===== config.mk =====
export PLATFORM = asap7
export DESIGN_NAME = product_bcd_conv
export DESIGN_NICKNAME = d
export VERILOG_FILES = /design/src/rtl/product_bcd_conv.sv
export SDC_FILE = /design/constraint.sdc
export NUM_CORES = 1
export LEC_CHECK = 0
export BUFFER_PORTS_ARGS = -buffer_cell BUFx4_ASAP7_75t_R
export CORE_MARGIN = 1
export CORE_UTILIZATION = 60
export CORNER = TC
export CTS_CLUSTER_SIZE = 8
export DETAILED_ROUTE_END_ITERATION = 8
export HOLD_SLACK_MARGIN = 2.0
export PLACE_DENSITY_LB_ADDON = 0.12
export SLEW_MARGIN = 40
export SYNTH_ARGS = -nofsm -noshare
export SYNTH_HDL_FRONTEND = slang
export SYNTH_SLANG_ARGS = --single-unit
export TNS_END_PERCENT = 5

===== constraint.sdc =====
# times in ps, capacitances in fF
create_clock -name sys_clk -period 500 [get_ports sys_clk]
set_input_delay 100 -clock sys_clk [delete_from_list [all_inputs] [get_ports sys_clk]]
set_output_delay 100 -clock sys_clk [all_outputs]
set_load 0.5 [all_outputs]

===== src/rtl/product_bcd_conv.sv =====
// product_bcd_conv: sequential 8-bit binary to 3-digit packed BCD converter.
// It runs an 8-iteration double-dabble, one iteration per clock, and reports
// the number of significant digits so the display stage can blank leading zeros.
//
// state | meaning
// ------+-----------------------------------------------------------
// IDLE  | waiting for a product; mp_ready high
// CONV  | one double-dabble iteration per edge, 8 edges in total
// DONE  | result presented with bcd_valid; waiting for bcd_ready
module product_bcd_conv (
   input  logic        sys_clk,
   input  logic        sys_rst,
   input  logic [7:0]  mp_in,
   input  logic        mp_valid,
   output logic        mp_ready,
   output logic [11:0] bcd_out,
   output logic [1:0]  digit_cnt,
   output logic        bcd_valid,
   input  logic        bcd_ready,
   output logic        busy
);

   typedef enum logic [1:0] {
      IDLE = 2'd0,
      CONV = 2'd1,
      DONE = 2'd2
   } state_t;

   state_t      state;
   state_t      state_nxt;
   logic [19:0] shift_q;
   logic [19:0] shift_adj;
   logic [19:0] shift_nxt;
   logic [3:0]  iter_q;
   logic        last_iter;
   logic [1:0]  cnt_nxt;

   // Add 3 to a BCD nibble that would overflow past 9 after the next shift.
   function automatic logic [3:0] dabble(input logic [3:0] d);
      return (d >= 4'd5) ? d + 4'd3 : d;
   endfunction

   // One double-dabble iteration and the digit count of its result.
   always_comb begin
      shift_adj = {dabble(shift_q[19:16]), dabble(shift_q[15:12]),
                   dabble(shift_q[11:8]), shift_q[7:0]};
      shift_nxt = {shift_adj[18:0], 1'b0};
      last_iter = (iter_q == 4'd7);
      if (shift_nxt[19:16] != 4'd0)
         cnt_nxt = 2'd3;
      else if (shift_nxt[15:12] != 4'd0)
         cnt_nxt = 2'd2;
      else
         cnt_nxt = 2'd1;
   end

   // Next-state decode.
   always_comb begin
      state_nxt = state;
      case (state)
         IDLE:    if (mp_valid)  state_nxt = CONV;
         CONV:    if (last_iter) state_nxt = DONE;
         DONE:    if (bcd_ready) state_nxt = IDLE;
         default: state_nxt = IDLE;
      endcase
   end

   // State register.
   always_ff @(posedge sys_clk) begin
      if (sys_rst)
         state <= IDLE;
      else
         state <= state_nxt;
   end

   // Shift register, iteration counter and held result.
   always_ff @(posedge sys_clk) begin
      if (sys_rst) begin
         shift_q   <= 20'h0;
         iter_q    <= 4'd0;
         bcd_out   <= 12'h000;
         digit_cnt <= 2'd1;
      end else begin
         case (state)
            IDLE: begin
               if (mp_valid) begin
                  shift_q <= {12'h000, mp_in};
                  iter_q  <= 4'd0;
               end
            end
            CONV: begin
               shift_q <= shift_nxt;
               iter_q  <= iter_q + 4'd1;
               if (last_iter) begin
                  bcd_out   <= shift_nxt[19:8];
                  digit_cnt <= cnt_nxt;
               end
            end
            default: ;
         endcase
      end
   end

   // Status outputs are decoded from state; reset only masks mp_ready so
   // upstream never sees a handshake while the block is being reset.
   assign mp_ready  = (state == IDLE) && !sys_rst;
   assign bcd_valid = (state == DONE);
   assign busy      = (state != IDLE);

endmodule


==> summary.txt, run 1 <==
Synth
  – Yosys warning count: 1
  – Mean Syn Cell Area: 0.124 um^2
  – Yosys top cell area share: 38.4%
  – Synth Cell Area: 30.4 um^2
  – Top post-synthesis cells by area: DFFHQNx1, OA211x2, NAND2x1
  – Yosys reg bits: 40
  – Synth unique cells: 29
  – Seq/Total Area, Yosys: between 30% and 40%
  – Cell taking the most area after synthesis: DFFHQNx1
  – Syn nets: 257
  – Cells after Synth: 245

Floorplanning
  – Cell Rows: 26
  – Height of the die: 9.12 um
  – Width of the chip: just over 9 um
  – Initial Utilization: 61.2%
  – Core area: 49.7 um^2
  – Ports: 29
  – Die Area: 83.1 um^2

Worst setup path
  – Kind of critical path: reg2out
  – CP max FO: 19
  – Biggest cell delay along the critical path: ~120 ps
  – Worst Setup End Kind: primary output
  – Worst EP required: about 400 ps
  – CP delay by family, top: flip-flops
  – CP startpoint kind: flop
  – CP Cell Sequence: INVx2 > AND2x2 > BUFx4
  – Critical path's slowest cell: DFFHQNx1
  – Worst Path Arrival: 258 ps
  – R2R setup slack: 189 ps
  – Buf+Inv Stages, Crit Path: 2

STA
  – Final min period: 358 ps
  – Clock Skew: 6.10 ps
  – Worst-Margin Slew: about 170 ps
  – Tcrit/Tclk final: roughly 70%
  – Max-slew headroom: a little under half
  – RSZ-0062 raised after global routing: false
  – Endpoints failing setup: 0
  – Max Fclk: roughly 2800 MHz
  – Hold WS: 57.6 ps
  – Post-route setup slack: between 100 and 150 ps
  – Final Hold Fails: 0
  – Total negative slack: 0 ps
  – Slew Limit Fails: 0

Routing
  – DR WL M3: 258 um
  – Wirelength, routed: 505 um
  – DRC: 0
  – Iter 0 DRT Violations: 25
  – Vias/cell: 6.67
  – Wl on M2: 193 um
  – Avg WL per Cell: 1.61 um
  – Antenna-violating nets left: 0
  – 1st-pass router iterations: 3
  – M4 WL: 36 um
  – Vias: 2095

CTS
  – CTS root buf: BUFx2
  – Worst-path clk slew: 37 ps
  – CTS max path bufs: 2
  – Clk Latency, worst-skew pair: 54 ps
  – CTS resizes: 0
  – TritonCTS Buffers: 5
  – CTS tree: done
  – Hold_buf cts: 0
  – Post-CTS Setup Bufs: 0
  – H-tree levels: 2
  – # clock sinks: 40

Global routing
  – All-Layer GR Usage: under 10%
  – First-pass GRT wire length: just over 800 um
  – Pin count of the biggest net entering global routing: 27
  – Vias in the first global route: between 1500 and 2000
  – Grt total ovfl: 0

Final layout
  – # fillers: roughly 260
  – Final cell count without fillers: 314
  – Share of cells above drive strength 1: roughly 33%
  – Final Util: 68.4%
  – Post-layout net count: 274
  – Area Growth Syn to Fin: 11.7%
  – Fin area: 33.9 um^2
  – Diodes inserted: 0

Place
  – DP HPWL: 354 um
  – Dpl cell area: 33.3 um^2
  – Dpl cells: 307
  – Port buffer count: 28
  – RD Place Congestion: 0.508
  – Place WS: 194 ps

Power
  – Clock power share: 29.8%
  – Worst vdd ir: roughly 1.1 mV
  – P_leak: ~33 nW
  – NetSw: 41.4 uW
  – Power Total: around 170 uW
  – Power per cell area: 4930 nW/um^2
  – Switching part of the total: 24.7%
  – Gate power share: between 10% and 20%
  – Internal Power: 126 uW
  – Sequential power share: 59.2%

Job
  – Max-cap violations: 0

Worst hold path
  – Hold Crit Class: reg2reg

Outcome
  – Outcome: complete, no violations
-- synthesized netlist by cell type --
master,count
AND2x2,11
AND3x1,15
AND3x2,1
AND4x1,1
AO21x1,20
AO22x1,1
AO32x1,1
AOI211x1,5
AOI21x1,7
AOI221x1,1
BUFx2,12
BUFx3,5
BUFx6f,1
DFFHQNx1,40
INVx1,32
INVx2,1
INVx3,1
NAND2x1,25
NOR2x1,7
NOR3x1,1
OA211x2,23
OA21x2,7
OA31x2,1
OAI21x1,1
OAI22x1,5
OR2x2,5
OR3x1,10
OR4x1,3
XNOR2x2,2
-- worst register-to-register path, stage by stage (launching register included) --
cell	delay, ps
DFFHQNx1	117
INVx2	33
OR4x1	81
OR3x1	44
OA211x2	35
-- worst paths after layout --
| kind | startpoint | end | cells after the start |
|---|---|---|---|
| max | state[1] | bcd_valid | 3 |
| min | bcd_out[10] | bcd_out[10] | 1 |
| max reg2reg | state[1] | bcd_out[7] | 4 |
| min reg2reg | bcd_out[10] | bcd_out[10] | 1 |
-- flip-flops by register name, indices dropped and copies added (netlist names) --
name and flops:
bcd_out 12, digit_cnt 2, iter_q 4, shift_q 20
state 2
-- cell families (layout without fill, tap and decap cells) --
group                  count (synthesis)  in the layout  synth area share (%)
AND/OR/NAND/NOR                       79             79                  23.2
flip-flops                            40             40                  38.4
AO/OA/AOI/OAI                         72             72                  27.5
XOR/XNOR                               2              2                  1.06
buffers and inverters                 52             69                  9.84
-- layout by cell type (no fill, tap or decap), types with 2 or more instances in the layout --
cell type  count
OR2x2          5
AOI21x1        7
AND2x2        11
OA21x2         7
OA211x2       23
BUFx2          6
OR3x1         10
AO21x1        20
NAND2x1       25
INVx1         32
XNOR2x2        2
BUFx4         28
OAI22x1        5
AND3x1        15
DFFHQNx1      40
NOR2x1         7
OR4x1          3
AOI211x1       5
-- power by group through the flow --
stage	Combinational (mW)	Clock (mW)	Sequential, mW
6_report	0.0185	0.0498	0.0991
5_1_grt	0.0195	0.0529	0.0992
4_1_cts	0.0185	0.0504	0.0991
3_5_place_dp	0.0185	0	0.103
3_3_place_gp	0.0184	0	0.103
2_1_floorplan	0.0157	0	0.103
-- area by class of cell --
type                    instances  area, um^2  share of cell area [%]
multi-input cells             153        15.7                    46.3
inverters                      34        1.53                    4.51
flip-flops and latches         40        11.7                    34.4
repair buffers                 28        2.86                    8.42
clock buffers                   7       0.642                    1.89
well taps                      52        1.52                    4.47
-- layer usage --
| layer | GRT usage [%] | up-vias | part of all wire [%] |
|---|---|---|---|
| M7 | 0 | - | 0 |
| M6 | 0 | 0 | 0 |
| M5 | 2.47 | 0 | 3.2 |
| M4 | 3.08 | 23 | 7.1 |
| M3 | 16.2 | 91 | 51 |
| M2 | 17.4 | 1120 | 38 |
| M1 | - | 861 | - |
No activity file was read; power rests on OpenSTA's default activity.
==> inputs of run 2 (changes only) <==
--- a/config.mk
+++ b/config.mk
@@ -7,7 +7,7 @@
 export LEC_CHECK = 0
 export BUFFER_PORTS_ARGS = -buffer_cell BUFx4_ASAP7_75t_R
 export CORE_MARGIN = 1
-export CORE_UTILIZATION = 60
+export CORE_UTILIZATION = 52
 export CORNER = TC
 export CTS_CLUSTER_SIZE = 8
 export DETAILED_ROUTE_END_ITERATION = 8
==> constraint.sdc (replaced) <==
# times in ps, capacitances in fF
create_clock -name sys_clk -period 300 [get_ports sys_clk]
set_input_delay 60 -clock sys_clk [delete_from_list [all_inputs] [get_ports sys_clk]]
set_output_delay 60 -clock sys_clk [all_outputs]
set_load 0.5 [all_outputs]
==> run 2 against run 1 <==
  * Setup slack worse by 130 ps
  * Cell area is 3.6% higher
  * Hold slack worse by 26 ps
  * Power is 80% higher
  * Critical path depth is 1 higher
  * Critical path type unchanged
  * Global-route usage is 0.40 points lower
  * Routed wire length is 5.3% higher
  * Via count is 2.0% higher
  * Count of clock-buffer cells in the layout is 1 higher
  * Highest routed layer unchanged
  * Die area is 12% higher
  * Sequential share of layout area is 1.2 points lower
  * Non-clock buffer count is 9 higher
==> summary.txt, run 2 (synthesized netlist as in run 1, its figures left out) <==
Final layout
  – Max reg flops: 20
  – Most frequent cells in the layout: DFFHQNx1, INVx1, BUFx4
  – Most common cell after layout, fill and taps aside: DFFHQNx1
  – Biggest regs: shift_q (20), bcd_out (12), iter_q (4)
  – Diodes inserted: 0
  – Fin area: 35.2 um^2
  – # fillers: 303
  – Multi-input gate area: around 16 um^2
  – Largest register by flop count: shift_q
  – Area Growth Syn to Fin: 15.7%
  – Post-layout net count: 283
  – Share of cells above drive strength 1: a little over a third
  – Storage cell area: 11.7 um^2

Outcome
  – Outcome: complete, no violations

CTS
  – CTS max path bufs: 2
  – CTS root buf: BUFx2
  – H-tree levels: 2
  – # clock sinks: 40
  – Hold_buf cts: 0
  – CTS tree: done
  – Worst-path clk slew: 38 ps
  – CTS resizes: 0
  – TritonCTS Buffers: 5
  – Clk Latency, worst-skew pair: roughly 54 ps

STA
  – Total negative slack: 0 ps
  – Post-route setup slack: 11.3 ps
  – Endpoints failing setup: 0
  – Final Hold Fails: 0
  – Hold WS: 31.1 ps
  – RSZ-0062 raised after global routing: false
  – Tcrit/Tclk final: between 90% and 100%
  – Max-slew headroom: 53.5%
  – Final min period: 289 ps
  – Worst-Margin Slew: about 150 ps
  – Max Fclk: roughly 3500 MHz
  – Slew Limit Fails: 0
  – Clock Skew: around 5.7 ps

Worst setup path
  – Worst Setup End Kind: primary output
  – Worst Path Arrival: between 200 and 250 ps
  – CP startpoint kind: flop
  – Biggest cell delay along the critical path: 71 ps
  – CP delay by family, top: flip-flops
  – Critical path origin: state[1]
  – Kind of critical path: reg2out
  – Worst r2r src: iter_q[0]
  – CP max FO: 14
  – Stages on the worst setup path: 4
  – Buf+Inv Stages, Crit Path: 2
  – R2R setup slack: 50 ps
  – R2R cell count: 4
  – Worst EP required: roughly 240 ps
  – CP Cell Sequence: BUFx3 > NAND2x1 > NOR2x1 > BUFx4
  – Critical path's slowest cell: DFFHQNx1

Routing
  – Wl on M2: 213 um
  – 1st-pass router iterations: 2
  – DRC: 0
  – Antenna-violating nets left: 0
  – Iter 0 DRT Violations: 53
  – Vias: approximately 2100
  – M4 WL: 49 um
  – DR WL M3: 253 um
  – Vias/cell: approximately 6.5
  – Wirelength, routed: 532 um
  – Avg WL per Cell: 1.62 um

Global routing
  – Grt total ovfl: 0
  – All-Layer GR Usage: 7.66%
  – Vias in the first global route: 1995
  – Pin count of the biggest net entering global routing: 20
  – First-pass GRT wire length: 892 um

Floorplanning
  – Width of the chip: 9.64 um
  – Initial Utilization: 52.8%
  – Cell Rows: 28
  – Core area: 57.6 um^2
  – Height of the die: 9.64 um
  – Die Area: 93.0 um^2
  – Ports: 29

Place
  – Port buffer count: 28
  – DP HPWL: around 380 um
  – Place WS: approximately 52 ps
  – Dpl cell area: 34.1 um^2
  – RD Place Congestion: 0.515

Worst hold path
  – HP Start: bcd_ready
  – Hold Crit Class: in2reg
  – Hold path depth: 3

Power
  – P_leak: 34.6 nW
  – Power Total: about 300 uW
  – Internal Power: 228 uW
  – Switching part of the total: 24.4%
  – Gate power share: between 10 and 15%
  – Sequential power share: between 50% and 60%
  – Power per cell area: 8580 nW/um^2
  – Clock power share: between 30% and 40%
  – NetSw: 73.4 uW
  – Worst vdd ir: 2.39 mV

Job
  – Max-cap violations: 0
-- run 2: final timing paths --
| kind | endpoint |
|---|---|
| hold / removal | state[1] |
| setup reg to reg | digit_cnt[1] |
| hold reg to reg | bcd_out[10] |
| setup / recovery | mp_ready |
-- run 2: power groups by stage --
stage / Clock [mW] / Combinational (mW) / Sequential, mW
2_1_floorplan: 0 / 0.0262 / 0.171
5_1_grt: 0.108 / 0.0354 / 0.165
3_3_place_gp: 0 / 0.0335 / 0.172
6_report: 0.104 / 0.0335 / 0.164
4_1_cts: 0.104 / 0.0337 / 0.164
3_5_place_dp: 0 / 0.0335 / 0.172
-- run 2: cell type report --
cell class                      instances  area share, %
Multi-Input combinational cell        153           44.8
Inverter                               34           4.36
Clock buffer                            8           2.53
Tap cell                               56           4.65
Sequential cell                        40           33.2
Timing Repair Buffer                   37           10.5
-- run 2: timing repair --
item | CTS | global route
setup buffers | 0 | 2
endpoints found under the hold margin | 0 | 0
setup endpoints to repair | 0 | 1
-- run 2: stage by stage --
step,instances,utilization (%)
4_1_cts,326,60.8
2_1_floorplan,245,-
5_1_grt,328,61.1
6_report,328,61.1
3_3_place_gp,318,59.2
3_5_place_dp,318,59.2
-- run 2: worst register-to-register path, stage by stage, from the launching register on --
cell      delay [ps]
DFFHQNx1          80
OR3x1             42
OR4x1             57
BUFx3             37
AOI221x1          19
-- run 2: metal layers --
metal | global-route usage (%) | vias to the layer above | part of all wire [%]
M1 | - | 880 | -
M2 | 16.7 | 1133 | 40
M3 | 15.2 | 107 | 48
M4 | 3.22 | 16 | 9.2
M5 | 2.27 | 0 | 2.8
M6 | 0 | 0 | 0
M7 | 0 | - | 0
==> inputs of run 3 (changes only) <==
--- a/config.mk
+++ b/config.mk
@@ -7,8 +7,9 @@
 export LEC_CHECK = 0
 export BUFFER_PORTS_ARGS = -buffer_cell BUFx4_ASAP7_75t_R
 export CORE_MARGIN = 1
-export CORE_UTILIZATION = 52
+export CORE_UTILIZATION = 54
 export CORNER = TC
+export CTS_BUF_LIST = BUFx4_ASAP7_75t_R
 export CTS_CLUSTER_SIZE = 8
 export DETAILED_ROUTE_END_ITERATION = 8
 export HOLD_SLACK_MARGIN = 2.0
==> run 3 against run 2 <==
  * Cell count shrank 0.30%
  * Clock skew shrank 2.6 ps
  * Combinational power is essentially flat
  * Non-clock buffer count grew 1
  * Via count shrank 0.51%
  * Count of clock-buffer cells in the layout shrank 1
  * Global-route usage grew 0.11 points
  * Cell area shrank 0.37%
  * Hold slack gained 0.31 ps
  * Die area shrank 2.9%
  * Register-to-register slack lost 8 ps
  * Critical endpoint unchanged
  * Highest routed layer unchanged
==> summary.txt, run 3 (synthesized netlist as in run 1, its figures left out) <==
CTS
  – H-tree levels: 2
  – CTS max path bufs: 2
  – Worst-path clk slew: around 24 ps
  – # clock sinks: 40
  – Clk Latency, worst-skew pair: 56 ps
  – CTS root buf: BUFx4
  – CTS tree: done
  – TritonCTS Buffers: 5

Worst setup path
  – Biggest cell delay along the critical path: between 60 and 70 ps
  – Worst Path Arrival: 215 ps
  – Worst EP required: 240 ps
  – CP Cell Sequence: BUFx3 > NAND2x1 > NOR2x1 > BUFx4
  – Worst r2r src: iter_q[0]
  – FF-to-FF End: bcd_out[11]
  – Critical path's slowest cell: DFFHQNx2
  – CP startpoint kind: flop
  – R2R cell count: 4
  – R2R setup slack: 42 ps
  – Kind of critical path: reg2out
  – Worst Setup End Kind: primary output
  – CP max FO: 11

STA
  – Max Fclk: 3630 MHz
  – Slew Limit Fails: 0
  – Tcrit/Tclk final: 91.7%
  – Post-route setup slack: 24.8 ps
  – Max-slew headroom: 53.1%
  – Final min period: 275 ps
  – Total negative slack: 0 ps
  – Final Hold Fails: 0
  – RSZ-0062 raised after global routing: false
  – Worst-Margin Slew: approximately 150 ps
  – Hold WS: 31.4 ps
  – Endpoints failing setup: 0
  – Clock Skew: 3.08 ps

Final layout
  – # fillers: 299
  – Final cell count without fillers: 327
  – Multi-input gate area: 15.7 um^2
  – Biggest regs: shift_q (20), bcd_out (12), iter_q (4)
  – Most frequent cells in the layout: DFFHQNx1, BUFx4, INVx1
  – Storage cell area: 11.7 um^2
  – Largest register by flop count: shift_q
  – Fin area: 35.0 um^2
  – Diodes inserted: 0
  – Final Util: between 60% and 70%
  – Max reg flops: 20
  – Share of cells above drive strength 1: 36.3%
  – Most common cell after layout, fill and taps aside: DFFHQNx1
  – Post-layout net count: 284
  – Area Growth Syn to Fin: 15.3%

Routing
  – Antenna-violating nets left: 0
  – DRC: 0
  – Wirelength, routed: 528 um
  – Vias: 2125
  – DR WL M3: 258 um
  – Iter 0 DRT Violations: between 40 and 50
  – Avg WL per Cell: 1.61 um
  – M4 WL: just over 40 um
  – Wl on M2: 212 um
  – 1st-pass router iterations: 3
  – Vias/cell: roughly 6.5
  – Max Used Layer: M5

Floorplanning
  – Height of the die: 9.50 um
  – Die Area: 90.3 um^2
  – Core area: 54.3 um^2
  – Initial Utilization: 55.9%
  – Width of the chip: between 9 and 10 um
  – Ports: 29
  – Cell Rows: 27

Place
  – Dpl cell area: 34.1 um^2
  – DP HPWL: 376 um
  – RD Place Congestion: 0.507
  – Port buffer count: 28
  – Place WS: 44.5 ps
  – Dpl cells: roughly 320

Global routing
  – All-Layer GR Usage: 7.77%
  – Pin count of the biggest net entering global routing: 20
  – First-pass GRT wire length: 892 um
  – Vias in the first global route: 2023
  – Grt total ovfl: 0

Worst hold path
  – WHS Endpoint: state[1]
  – Hold path depth: 3
  – HP Start: bcd_ready
  – Hold Crit Class: in2reg

Power
  – Worst vdd ir: 2.33 mV
  – Power Total: 293 uW
  – Power per cell area: 8360 nW/um^2
  – P_leak: 34.6 nW

Outcome
  – Outcome: complete, no violations

Job
  – Max-cap violations: 0
-- run 3: changes by cell type in the layout (fill, tap and decap cells not counted), sizes merged --
| cell | delta |
|---|---|
| INV | +1 |
-- run 3: worst max path at each step --
stage | startpoint | endpoint | slack [ps] | cells past startpoint
after global placement | iter_q[0] | bcd_out[7] | 48 | 4
final | state[1] | mp_ready | 25 | 4
after global routing | state[1] | mp_ready | 17 | 4
after floorplan | iter_q[0] | bcd_out[11] | 59 | 5
after CTS | state[1] | mp_ready | 0.3 | 4
after detailed placement | state[1] | shift_q[8] | 45 | 4
-- run 3: power by group --
part | total, mW | leakage (nW) | internal [mW] | switching, mW
clock | 0.0946 | 0.887 | 0.0428 | 0.0518
combinational | 0.0332 | 24.8 | 0.0158 | 0.0173
sequential | 0.165 | 8.87 | 0.162 | 0.00338
-- run 3: timing repair --
item | CTS | global route
setup endpoints to repair | 0 | 1
hold buffers | 0 | 0
setup buffers | 0 | 2
gates resized for setup | 0 | 1
-- run 3: routing by layer --
metal / vias up / track usage [%]
M4: 20 / 2.62
M2: 1122 / 16.9
M7: - / 0
M3: 101 / 15.7
M5: 0 / 2.50
M6: 0 / 0
M1: 882 / -
-- run 3: worst max-delay path, delay by kind of cell (launching register included) --
family	cells	cell delay, ps
buf+inv	2	59
flops	1	66
simple gates	2	34
-- run 3: final cells by class --
| class | instances | share of cell area [%] |
|---|---|---|
| clock inverters | 1 | 0.167 |
| well taps | 54 | 4.50 |
| flip-flops and latches | 40 | 33.3 |
| multi-input cells | 153 | 44.9 |
| inverters | 34 | 4.37 |
| repair buffers | 38 | 10.7 |
| clock buffers | 7 | 2.04 |
